--- src/rtl/sat_decision_unit.sv ---
// rtl/sat_decision_unit.sv - SAT decision engine: free bitmap, priority pick, decision stack, chronological backtrack
//
// Ports:
//   clock          rising-edge clock
//   reset          asynchronous, active-low reset
//   decide_req     request a new decision (sampled in IDLE)
//   backtrack_req  conflict reported, wins over decide_req (sampled in IDLE)
//   imply_valid    BCP implication strobe (sampled in IDLE, dropped when a request is present)
//   imply_idx      implied variable index
//   busy           high whenever the engine is not in IDLE
//   done           one-cycle pulse ending a decide or backtrack
//   res_code       00 decision, 01 flipped, 10 all assigned, 11 UNSAT (valid with done)
//   var_idx        variable decided or flipped
//   var_val        value assigned to var_idx
//   level          current decision level (stack pointer)
//   overflow       sticky: a free variable was found while the stack was full

module sat_decision_unit #(
  parameter int   VAR_NUM     = 8,
  parameter int   DEPTH       = VAR_NUM,
  parameter logic DEFAULT_POL = 1'b1,
  localparam int  IDX_W       = $clog2(VAR_NUM),
  localparam int  LVL_W       = $clog2(DEPTH + 1)
) (
  input  logic             clock,
  input  logic             reset,
  input  logic             decide_req,
  input  logic             backtrack_req,
  input  logic             imply_valid,
  input  logic [IDX_W-1:0] imply_idx,
  output logic             busy,
  output logic             done,
  output logic [1:0]       res_code,
  output logic [IDX_W-1:0] var_idx,
  output logic             var_val,
  output logic [LVL_W-1:0] level,
  output logic             overflow
);

  typedef enum logic [1:0] {
    IDLE = 2'd0,
    PICK = 2'd1,
    BT   = 2'd2
  } state_t;

  state_t           state;
  logic [VAR_NUM-1:0] free;
  logic [LVL_W-1:0] lvl [VAR_NUM];
  logic [IDX_W-1:0] stk_idx [DEPTH];
  logic             stk_val [DEPTH];
  logic             stk_flp [DEPTH];
  logic [LVL_W-1:0] sp;

  logic             pick_found;
  logic [IDX_W-1:0] pick_idx;
  logic [LVL_W-1:0] top_ptr;
  logic [IDX_W-1:0] top_idx;
  logic             top_val;
  logic             top_flp;

  assign level   = sp;
  assign top_ptr = sp - 1'b1;

  // Lowest free index wins: scan downwards so the last hit is the smallest.
  always_comb begin
    pick_found = 1'b0;
    pick_idx   = '0;
    for (int i = VAR_NUM - 1; i >= 0; i--) begin
      if (free[i]) begin
        pick_found = 1'b1;
        pick_idx   = IDX_W'(i);
      end
    end
  end

  // Stack accesses go through compare loops so the pointer width never has
  // to match the array index width exactly.
  always_comb begin
    top_idx = '0;
    top_val = 1'b0;
    top_flp = 1'b0;
    for (int d = 0; d < DEPTH; d++) begin
      if (LVL_W'(d) == top_ptr) begin
        top_idx = stk_idx[d];
        top_val = stk_val[d];
        top_flp = stk_flp[d];
      end
    end
  end

  always_ff @(posedge clock or negedge reset) begin
    if (!reset) begin
      state    <= IDLE;
      free     <= '1;
      sp       <= '0;
      busy     <= 1'b0;
      done     <= 1'b0;
      res_code <= 2'b00;
      var_idx  <= '0;
      var_val  <= 1'b0;
      overflow <= 1'b0;
      for (int v = 0; v < VAR_NUM; v++) begin
        lvl[v] <= '0;
      end
      for (int d = 0; d < DEPTH; d++) begin
        stk_idx[d] <= '0;
        stk_val[d] <= 1'b0;
        stk_flp[d] <= 1'b0;
      end
    end else begin
      done <= 1'b0;
      case (state)
        IDLE: begin
          if (backtrack_req) begin
            state <= BT;
            busy  <= 1'b1;
          end else if (decide_req) begin
            state <= PICK;
            busy  <= 1'b1;
          end else if (imply_valid) begin
            for (int v = 0; v < VAR_NUM; v++) begin
              if (IDX_W'(v) == imply_idx && free[v]) begin
                free[v] <= 1'b0;
                lvl[v]  <= sp;
              end
            end
          end
        end

        PICK: begin
          state <= IDLE;
          busy  <= 1'b0;
          done  <= 1'b1;
          if (!pick_found) begin
            res_code <= 2'b10;
          end else if (sp == LVL_W'(DEPTH)) begin
            overflow <= 1'b1;
            res_code <= 2'b10;
          end else begin
            for (int d = 0; d < DEPTH; d++) begin
              if (LVL_W'(d) == sp) begin
                stk_idx[d] <= pick_idx;
                stk_val[d] <= DEFAULT_POL;
                stk_flp[d] <= 1'b0;
              end
            end
            for (int v = 0; v < VAR_NUM; v++) begin
              if (IDX_W'(v) == pick_idx) begin
                free[v] <= 1'b0;
                lvl[v]  <= sp + 1'b1;
              end
            end
            sp       <= sp + 1'b1;
            var_idx  <= pick_idx;
            var_val  <= DEFAULT_POL;
            res_code <= 2'b00;
          end
        end

        BT: begin
          if (sp == '0) begin
            state    <= IDLE;
            busy     <= 1'b0;
            done     <= 1'b1;
            res_code <= 2'b11;
          end else if (!top_flp) begin
            // Undo everything implied at this level but keep the decision
            // variable itself, now carrying the opposite value.
            for (int v = 0; v < VAR_NUM; v++) begin
              if (!free[v] && lvl[v] == sp && IDX_W'(v) != top_idx) begin
                free[v] <= 1'b1;
              end
            end
            for (int d = 0; d < DEPTH; d++) begin
              if (LVL_W'(d) == top_ptr) begin
                stk_val[d] <= ~top_val;
                stk_flp[d] <= 1'b1;
              end
            end
            var_idx  <= top_idx;
            var_val  <= ~top_val;
            res_code <= 2'b01;
            done     <= 1'b1;
            busy     <= 1'b0;
            state    <= IDLE;
          end else begin
            // Both polarities tried: drop the whole level and keep walking.
            for (int v = 0; v < VAR_NUM; v++) begin
              if (lvl[v] == sp) begin
                free[v] <= 1'b1;
              end
            end
            sp <= sp - 1'b1;
          end
        end

        default: begin
          state <= IDLE;
          busy  <= 1'b0;
        end
      endcase
    end
  end

endmodule

--- config.mk ---
export PLATFORM = ihp-sg13g2
export DESIGN_NAME = sat_decision_unit
export DESIGN_NICKNAME = d
export VERILOG_FILES = /design/src/rtl/sat_decision_unit.sv
export SDC_FILE = /design/constraint.sdc
export NUM_CORES = 1
export LEC_CHECK = 0
export ABC_CLOCK_PERIOD_IN_PS = 1850
export BUFFER_PORTS_ARGS = -buffer_cell sg13g2_buf_2
export CORE_MARGIN = 20
export CORE_UTILIZATION = 25
export CTS_CLUSTER_DIAMETER = 50
export DETAILED_ROUTE_END_ITERATION = 7
export SLEW_MARGIN = 5
export SYNTH_ARGS = -nofsm -noshare
export SYNTH_HDL_FRONTEND = slang
export SYNTH_SLANG_ARGS = --single-unit
--- constraint.sdc ---
create_clock -name clock -period 1.85 [get_ports clock]
set_input_delay 0.2775 -clock clock [delete_from_list [all_inputs] [get_ports clock]]
set_output_delay 0.2775 -clock clock [all_outputs]
set_load 0.05 [all_outputs]
==> results.cfg, run 1 <==
[outcome]
status = complete, but fails checks
violations = fanout limit

[floorplanning]
n_tap_cell = 0
ios = 21
dieArea_um2 = 55000
num_rows = 50
die_width_um = 235
coreArea_um2 = 36700
initial_utilization = 0.258
chipHeight_um = 235

[yosys]
yosysWarnings = 1
ys_seq_elements = 95
synth.top_cell.area_share = 0.492
syn_avg_cell_area_um2 = 18.6
yosys.area.top_type = dfrbpq_1
netlist_instances = 508
synthTopCellsByArea = dfrbpq_1 (49%), mux2_1 (15%), xnor2_1 (6.0%)
syn-num-nets = 516
yosysSeqAreaShare = 0.492
ys_types = 37
synth_area_um2 = 9460

[pwr]
power.total_mw = 8.47
p_leak_nw = 1690
p_per_area_nw_per_um2 = 807
vdd_drop_max_mv = 28.5

[worst_setup_path]
critPathMaxFanout = 8
ff2ff_setup_slack_ps = 140
cp-end-kind = flop
path_class = flop to flop
crit_required_ps = 2020
r2r_cells = 7
worstPathArrival_ps = 1880
r2r_start = level[2]
regToRegEndpoint = free[0]
start_kind = flop

[global_route]
grt_max_degree = 17
grt_antenna_before_repair = 0
grtUsageTotal = 0.0465
first_global_vias = 4096
grt_pass1_wl_um = 28500
grt-ovfl-total = 0

[timing]
finalSetupViolations = 0
tightest_slew_ps = 473
finalClockSkew_ps = 10.1
slew_violations = 0
hold_ws_ps = 116
period_needed_ps = 1710
setup_slack_ps = 139
tns_ps = 0
final-hold-violation-count = 0
rsz0062_at_grt = false
slew_headroom = 0.812
min_period_over_period = 0.925
drv_fanout = 1
fmax_mhz = 584

[clocking]
cts_tree = done
htree_levels = 4
cts-root-buf = buf_8
cts_hold_buffers = 0
cts_made_buffers = 17
postCtsSetupRepairBufs = 0
post_cts_resized = 0
cts.clk_slew.worst_paths_ps = 30
clk_latency_ps = 300
clockBufferDepth = 2
cts.sinks = 95

[final_layout]
final_common_cell = dfrbpq_1
final_cell_mix = dfrbpq_1 (95), mux2_1 (77), buf_1 (55)
drive_gt1_frac = 0.0927
syn_to_final_growth_pct = 10.9
antennaDiodeCount = 0
final_area_um2 = 10500
fin_nets = 581
layoutNonFillerInstCount = 572
final_core_util = 0.286

[place]
hpwl_um = 14600
port_buffers = 20
place.gp.congestion = 0.476
post-place-cells = 554
dpl_cell_area_um2 = 9730
post-place-ws_ps = 183

[hold_path]
holdPathStages = 2
min_to = state[0]
hold_path.class = input port to flop
hp-start = backtrack_req

[route]
wl_metal2_um = 9520
ant_nets = 0
route.metal3.wl_um = 8510
wirelength_um = 18800
drc = 0
dr.max_layer_used = Metal4
drtIter0Drc = 217
drtPass1Iterations = 4
vias_per_cell = 6.90
wl_metal4_um = 747
routedWlPerCell_um = 32.8
vias = 3948

[job]
max-cap-violations = 0
[critical path, stage by stage, from the launching register on]
cell and delay [ps]:
dfrbpq_1 280, buf_8 130, buf_1 180, nor2_1 80
a221oi_1 430, inv_1 170, or4_1 230, a22oi_1 70
[where the power goes]
group / internal, mW / switching (mW)
Combinational: 1.10 / 1.42
Clock: 1.30 / 0.613
Sequential: 3.70 / 0.344
[area by class of cell]
class,instances,area (um2)
repair buffers,83,668
multi-input cells,352,4280
flip-flops and latches,95,4650
inverters,24,131
clock inverters,1,5.44
fillers,2433,26200
clock buffers,17,749
[synth_stat cells (all sizes together)]
cell / count
and4: 2
nor3: 10
mux2: 77
or4: 4
or3: 4
a221oi: 9
nand3b: 9
o21ai: 20
and3: 2
mux4: 1
or2: 6
nand2b: 9
nand2: 39
a21oi: 21
a22oi: 16
inv: 24
and2: 7
nand4: 15
buf: 37
dfrbpq: 95
xnor2: 39
a21o: 6
nor2: 28
xor2: 1
nor4: 4
nand3: 13
nor2b: 10
[layer usage]
layer   vias up  GRT usage
Metal5        -          0
Metal4        0    0.00216
Metal3      116     0.0763
Metal2     1853      0.112
Metal1     1979          -
[how the worst max path moves through the flow]
stage | start | to | cells past startpoint
2_1_floorplan | level[0] | stk_val[6] | 9
3_3_place_gp | level[2] | stk_val[5] | 8
3_5_place_dp | level[2] | free[1] | 7
4_1_cts | level[2] | free[0] | 7
5_1_grt | level[2] | free[0] | 7
6_report | level[2] | free[0] | 7
[sequential cells by signal (all words and copies together), names as in the netlist]
signal / flops
state: 2
busy: 1
stk_val: 8
lvl: 32
res_code: 2
var_idx: 3
overflow: 1
var_val: 1
done: 1
stk_flp: 8
free: 8
level: 4
stk_idx: 24
[cells by family after synthesis]
family | Yosys count | share of synthesized area
AO/OA/AOI/OAI | 72 | 0.0807
XOR/XNOR | 40 | 0.0614
buffers and inverters | 61 | 0.0553
flip-flops | 95 | 0.492
multiplexers | 78 | 0.152
AND/OR/NAND/NOR | 162 | 0.159
(Power assumes the default switching activity.)
==> run 2: changes to the inputs <==
==> constraint.sdc (replaced) <==
create_clock -name clock -period 1.85 [get_ports clock]
set_input_delay 0.37 -clock clock [delete_from_list [all_inputs] [get_ports clock]]
set_output_delay 0.37 -clock clock [all_outputs]
set_load 0.05 [all_outputs]
==> run 2 against run 1 <==
Effect of this change: the run still ends with fanout limit unresolved; maximum frequency up 2.5%; sequential share of layout area about the same; global-route usage down 0.11 points; clock skew up 1.6 ps; hold slack better by 81 ps; setup slack better by 42 ps; via count down 1.9%; highest routed layer unchanged.
==> results.cfg, run 2 (synthesis gave the netlist of run 1 again) <==
[outcome]
status = complete, but fails checks
violations = fanout limit

[route]
drtIter0Drc = 231
routedWlPerCell_um = 31.3
drtPass1Iterations = 4
route.metal3.wl_um = 7740
drc = 0
wirelength_um = 18000
vias_per_cell = 6.73
ant_nets = 0
wl_metal2_um = 9340
wl_metal4_um = 972
vias = 3874

[worst_setup_path]
path_class = flop to flop
ff2ff_setup_slack_ps = 180
start_kind = flop
crit_required_ps = 2030
critPathMaxStageDelay_ps = 290
worstPathArrival_ps = 1850
slowest_stage = dfrbpq_1
r2r_cells = 9
cp-end-kind = flop
crit_chain = buf_1, buf_1, mux2_1, nand2_1, a21o_1, o21ai_1, buf_1, nand4_1, a21oi_1
critPathMaxFanout = 8
path_common_cell = buf_1

[clocking]
clk_latency_ps = 310
cts-root-buf = buf_8
postCtsSetupRepairBufs = 0
cts.sinks = 95
post_cts_resized = 0
htree_levels = 4
cts.clk_slew.worst_paths_ps = 30
cts_tree = done
cts_made_buffers = 17
clockBufferDepth = 2
cts_hold_buffers = 0

[global_route]
grt_pass1_wl_um = 27700
grt-ovfl-total = 0
grtUsageTotal = 0.0454
first_global_vias = 4084
grt_antenna_before_repair = 0
grt_max_degree = 17

[pwr]
swShare = 0.276
cellInternalPower_mw = 6.07
power_frac_seq = 0.480
p_leak_nw = 1690
p_per_area_nw_per_um2 = 799
p_sw_mw = 2.31
vdd_drop_max_mv = 12.9
p_clk_frac = 0.226
comb_power_share = 0.294

[timing]
drv_fanout = 1
period_needed_ps = 1670
slew_violations = 0
tns_ps = 0
finalSetupViolations = 0
setup_slack_ps = 181
slew_headroom = 0.821
tightest_slew_ps = 449
min_period_over_period = 0.902
fmax_mhz = 599
finalClockSkew_ps = 11.7
final-hold-violation-count = 0
rsz0062_at_grt = false

[final_layout]
drive_gt1_frac = 0.0833
fin_nets = 585
biggestRegsByFlops = lvl x32, stk_idx x24
final_common_cell = dfrbpq_1
syn_to_final_growth_pct = 11.0
antennaDiodeCount = 0
max_flop_register = lvl
final_cell_mix = dfrbpq_1 (95), mux2_1 (77), buf_1 (64)
largest_register_ffs = 32
final_area_um2 = 10500

[floorplanning]
chipHeight_um = 235
coreArea_um2 = 36700
n_tap_cell = 0
die_width_um = 235
num_rows = 50
ios = 21
initial_utilization = 0.258
dieArea_um2 = 55000

[place]
place.gp.congestion = 0.464
port_buffers = 20
dpl_cell_area_um2 = 9740
post-place-ws_ps = 174
hpwl_um = 14100

[hold_path]
hold_path.class = input port to flop
holdPathStages = 2

[job]
max-cap-violations = 0
run 2: final timing paths:
| kind | startpoint | end |
|---|---|---|
| max | level[2] | free[6] |
| min | backtrack_req | state[0] |
| max reg2reg | level[2] | free[6] |
| min reg2reg | busy | busy |
| max in group asynchronous | reset | level[3] |
| min in group asynchronous | reset | stk_idx[13] |
run 2: through the flow:
stage,hold WS [ps],utilization,instances,power (mW)
after floorplan,265,-,508,5.88
after global routing,160,0.286,576,8.80
final,197,0.286,576,8.39
after detailed placement,297,0.266,558,6.52
after global placement,286,0.266,558,6.51
after CTS,194,0.286,576,8.45
run 2: power by group through the flow:
stage / Combinational [mW] / Sequential (mW) / Clock (mW)
after global placement: 2.45 / 4.05 / 0
after floorplan: 1.78 / 4.11 / 0
after global routing: 2.71 / 4.09 / 2.00
after CTS: 2.49 / 4.04 / 1.93
final: 2.46 / 4.02 / 1.90
after detailed placement: 2.47 / 4.05 / 0
run 2: layout make-up:
type,instances,area [um2]
multi-input combinational,352,4280
clock inverter,1,5.44
timing repair buffer,87,673
fill,2430,26200
sequential,95,4650
inverter,24,131
clock buffer,17,749
run 2: worst max-delay path, delay by kind of cell, from the launching register on:
kind	cells	cell delay, ps
flip-flops	1	290
AND/OR/NAND/NOR	2	260
multiplexers	1	170
AO/OA/AOI/OAI	3	320
buffers and inverters	3	510
run 2: metal layers:
metal,GRT usage,vias up,share of wire
Metal2,0.113,1784,0.52
Metal3,0.0719,93,0.43
Metal4,0.00168,0,0.054
Metal1,-,1997,-
Metal5,0,-,0
==> run 3: changes to the inputs <==
SETUP_SLACK_MARGIN = 0.3   (was not set)
==> run 3 against run 2 <==
Effect of this change: the flow still finishes with violations (fanout limit); count of clock-buffer cells in the layout unchanged; largest power group unchanged; power up 2.7%; via count up 2.1%; first-iteration DRC count up 5.2%; hold slack better by 18 ps; maximum frequency up 11%; global-route usage down 0.079 points; final area up 3.5%; register-to-register slack better by 170 ps; setup slack better by 170 ps; wire length up 2.1%.
==> results.cfg, run 3 (synthesis gave the netlist of run 1 again) <==
[global_route]
first_global_vias = 4081
grt_max_degree = 17
grt_antenna_before_repair = 0
grtUsageTotal = 0.0446
grt-ovfl-total = 0
grt_pass1_wl_um = 27800

[final_layout]
max_flop_register = lvl
fillCellCount = 2434
fin_nets = 604
biggestRegsByFlops = lvl x32, stk_idx x24
syn_to_final_growth_pct = 14.8
final_common_cell = dfrbpq_1
largest_register_ffs = 32
drive_gt1_frac = 0.156
final_cell_mix = dfrbpq_1 (91), mux2_1 (77), buf_1 (58)
antennaDiodeCount = 0

[worst_setup_path]
start_kind = flop
r2r_start = level[2]
startpoint = level[2]
critPathMaxStageDelay_ps = 230
crit_chain = buf_8, buf_4, buf_2, mux2_1, a22oi_1, a21o_1, o21ai_1, buf_2, or4_1, a22oi_1
critPathMaxFanout = 8
worstPathArrival_ps = 1670
crit_required_ps = 2020
path_class = flop to flop
cp-end-kind = flop
slowest_stage = dfrbpq_2

[pwr]
p_leak_nw = 1670
power.total_mw = 8.62
p_per_area_nw_per_um2 = 793
vdd_drop_max_mv = 15.3

[clocking]
cts.clk_slew.worst_paths_ps = 30
clk_latency_ps = 300
htree_levels = 4
cts_made_buffers = 17
cts_tree = done
clockBufferDepth = 2
cts_hold_buffers = 0
cts.sinks = 95
cts-root-buf = buf_8

[place]
port_buffers = 20
hpwl_um = 14300
place.gp.congestion = 0.505

[route]
wl_metal4_um = 626
vias_per_cell = 6.65
routedWlPerCell_um = 31.0
route.metal3.wl_um = 8040
dr.max_layer_used = Metal5
drc = 0
wirelength_um = 18400
vias = 3957
ant_nets = 0
wl_metal2_um = 9750
drtIter0Drc = 243
drtPass1Iterations = 4

[hold_path]
hold_path.class = input port to flop
hp-start = backtrack_req

[timing]
final-hold-violation-count = 0
min_period_over_period = 0.811
drv_fanout = 1
tns_ps = 0
period_needed_ps = 1500
rsz0062_at_grt = false
finalSetupViolations = 0
finalClockSkew_ps = 6.15
slew_violations = 0
tightest_slew_ps = 427
fmax_mhz = 666
slew_headroom = 0.830

[floorplanning]
die_width_um = 235
num_rows = 50
dieArea_um2 = 55000
ios = 21
n_tap_cell = 0
chipHeight_um = 235
initial_utilization = 0.258
coreArea_um2 = 36700

[outcome]
violations = fanout limit
status = complete, but fails checks

[job]
max-cap-violations = 0
## run 3: cell count changes in the layout (fill, tap and decap cells not counted), moves of 3 or more
cell	previous run	this run
nand2_2	1	4
buf_2	23	35
nor2_1	26	23
nor2b_2	1	4
nand2_1	38	35
dfrbpq_1	95	91
buf_8	1	6
buf_1	64	58
buf_4	0	8
nor2b_1	9	6
dfrbpq_2	0	4
nor2_2	2	5
## run 3: metal layers
metal   global-route usage  up-vias
Metal2               0.110     1820
Metal3              0.0723      113
Metal1                   -     2022
Metal4                   0        2
Metal5                   0        -
## run 3: final timing paths
kind                                   end  slack (ps)  cells after the start
max in group asynchronous          free[4]        1030                      3
worst min-delay path              state[0]         220                      2
worst min register to register    overflow         290                      1
min in group asynchronous       stk_val[2]         320                      1
worst max register to register     free[2]         350                     10
worst max-delay path               free[2]         350                     10
## run 3: critical path, delay by kind of cell (launching register included)
| kind | cells | cell delay (ps) |
|---|---|---|
| AOI/OAI and AO/OA | 4 | 350 |
| buffers and inverters | 4 | 430 |
| DFF | 1 | 230 |
| muxes | 1 | 170 |
| and+or+nand+nor | 1 | 180 |
## run 3: repair_timing
action / in CTS / in global routing
pin swaps: 5 / 9
endpoints found under the setup margin: 75 / 78
resized for setup: 12 / 22
setup buffers: 11 / 15
## run 3: cell type report
cell class,count,area [um2],area share
inverter,24,131,0.0120
timing repair buffer,106,973,0.0896
sequential,95,4660,0.429
multi-input combinational,352,4340,0.400
clock inverter,1,5.44,0.000501
clock buffer,17,749,0.0690
## run 3: stage by stage
stage                     cells  cell area, um2  setup slack [ps]  hold slack [ps]  utilization
after floorplan             508            9460               346              265            -
after global placement      551            9700               129              287        0.265
after detailed placement    551            9700               110              288        0.265
after CTS                   580           10600               299              210        0.289
after global routing        595           10900               277              202        0.296
final                       595           10900               349              215        0.296
## run 3: power breakdown
part           internal (mW)  switching [mW]
Combinational           1.23            1.43
Clock                   1.29           0.602
Sequential              3.71           0.353
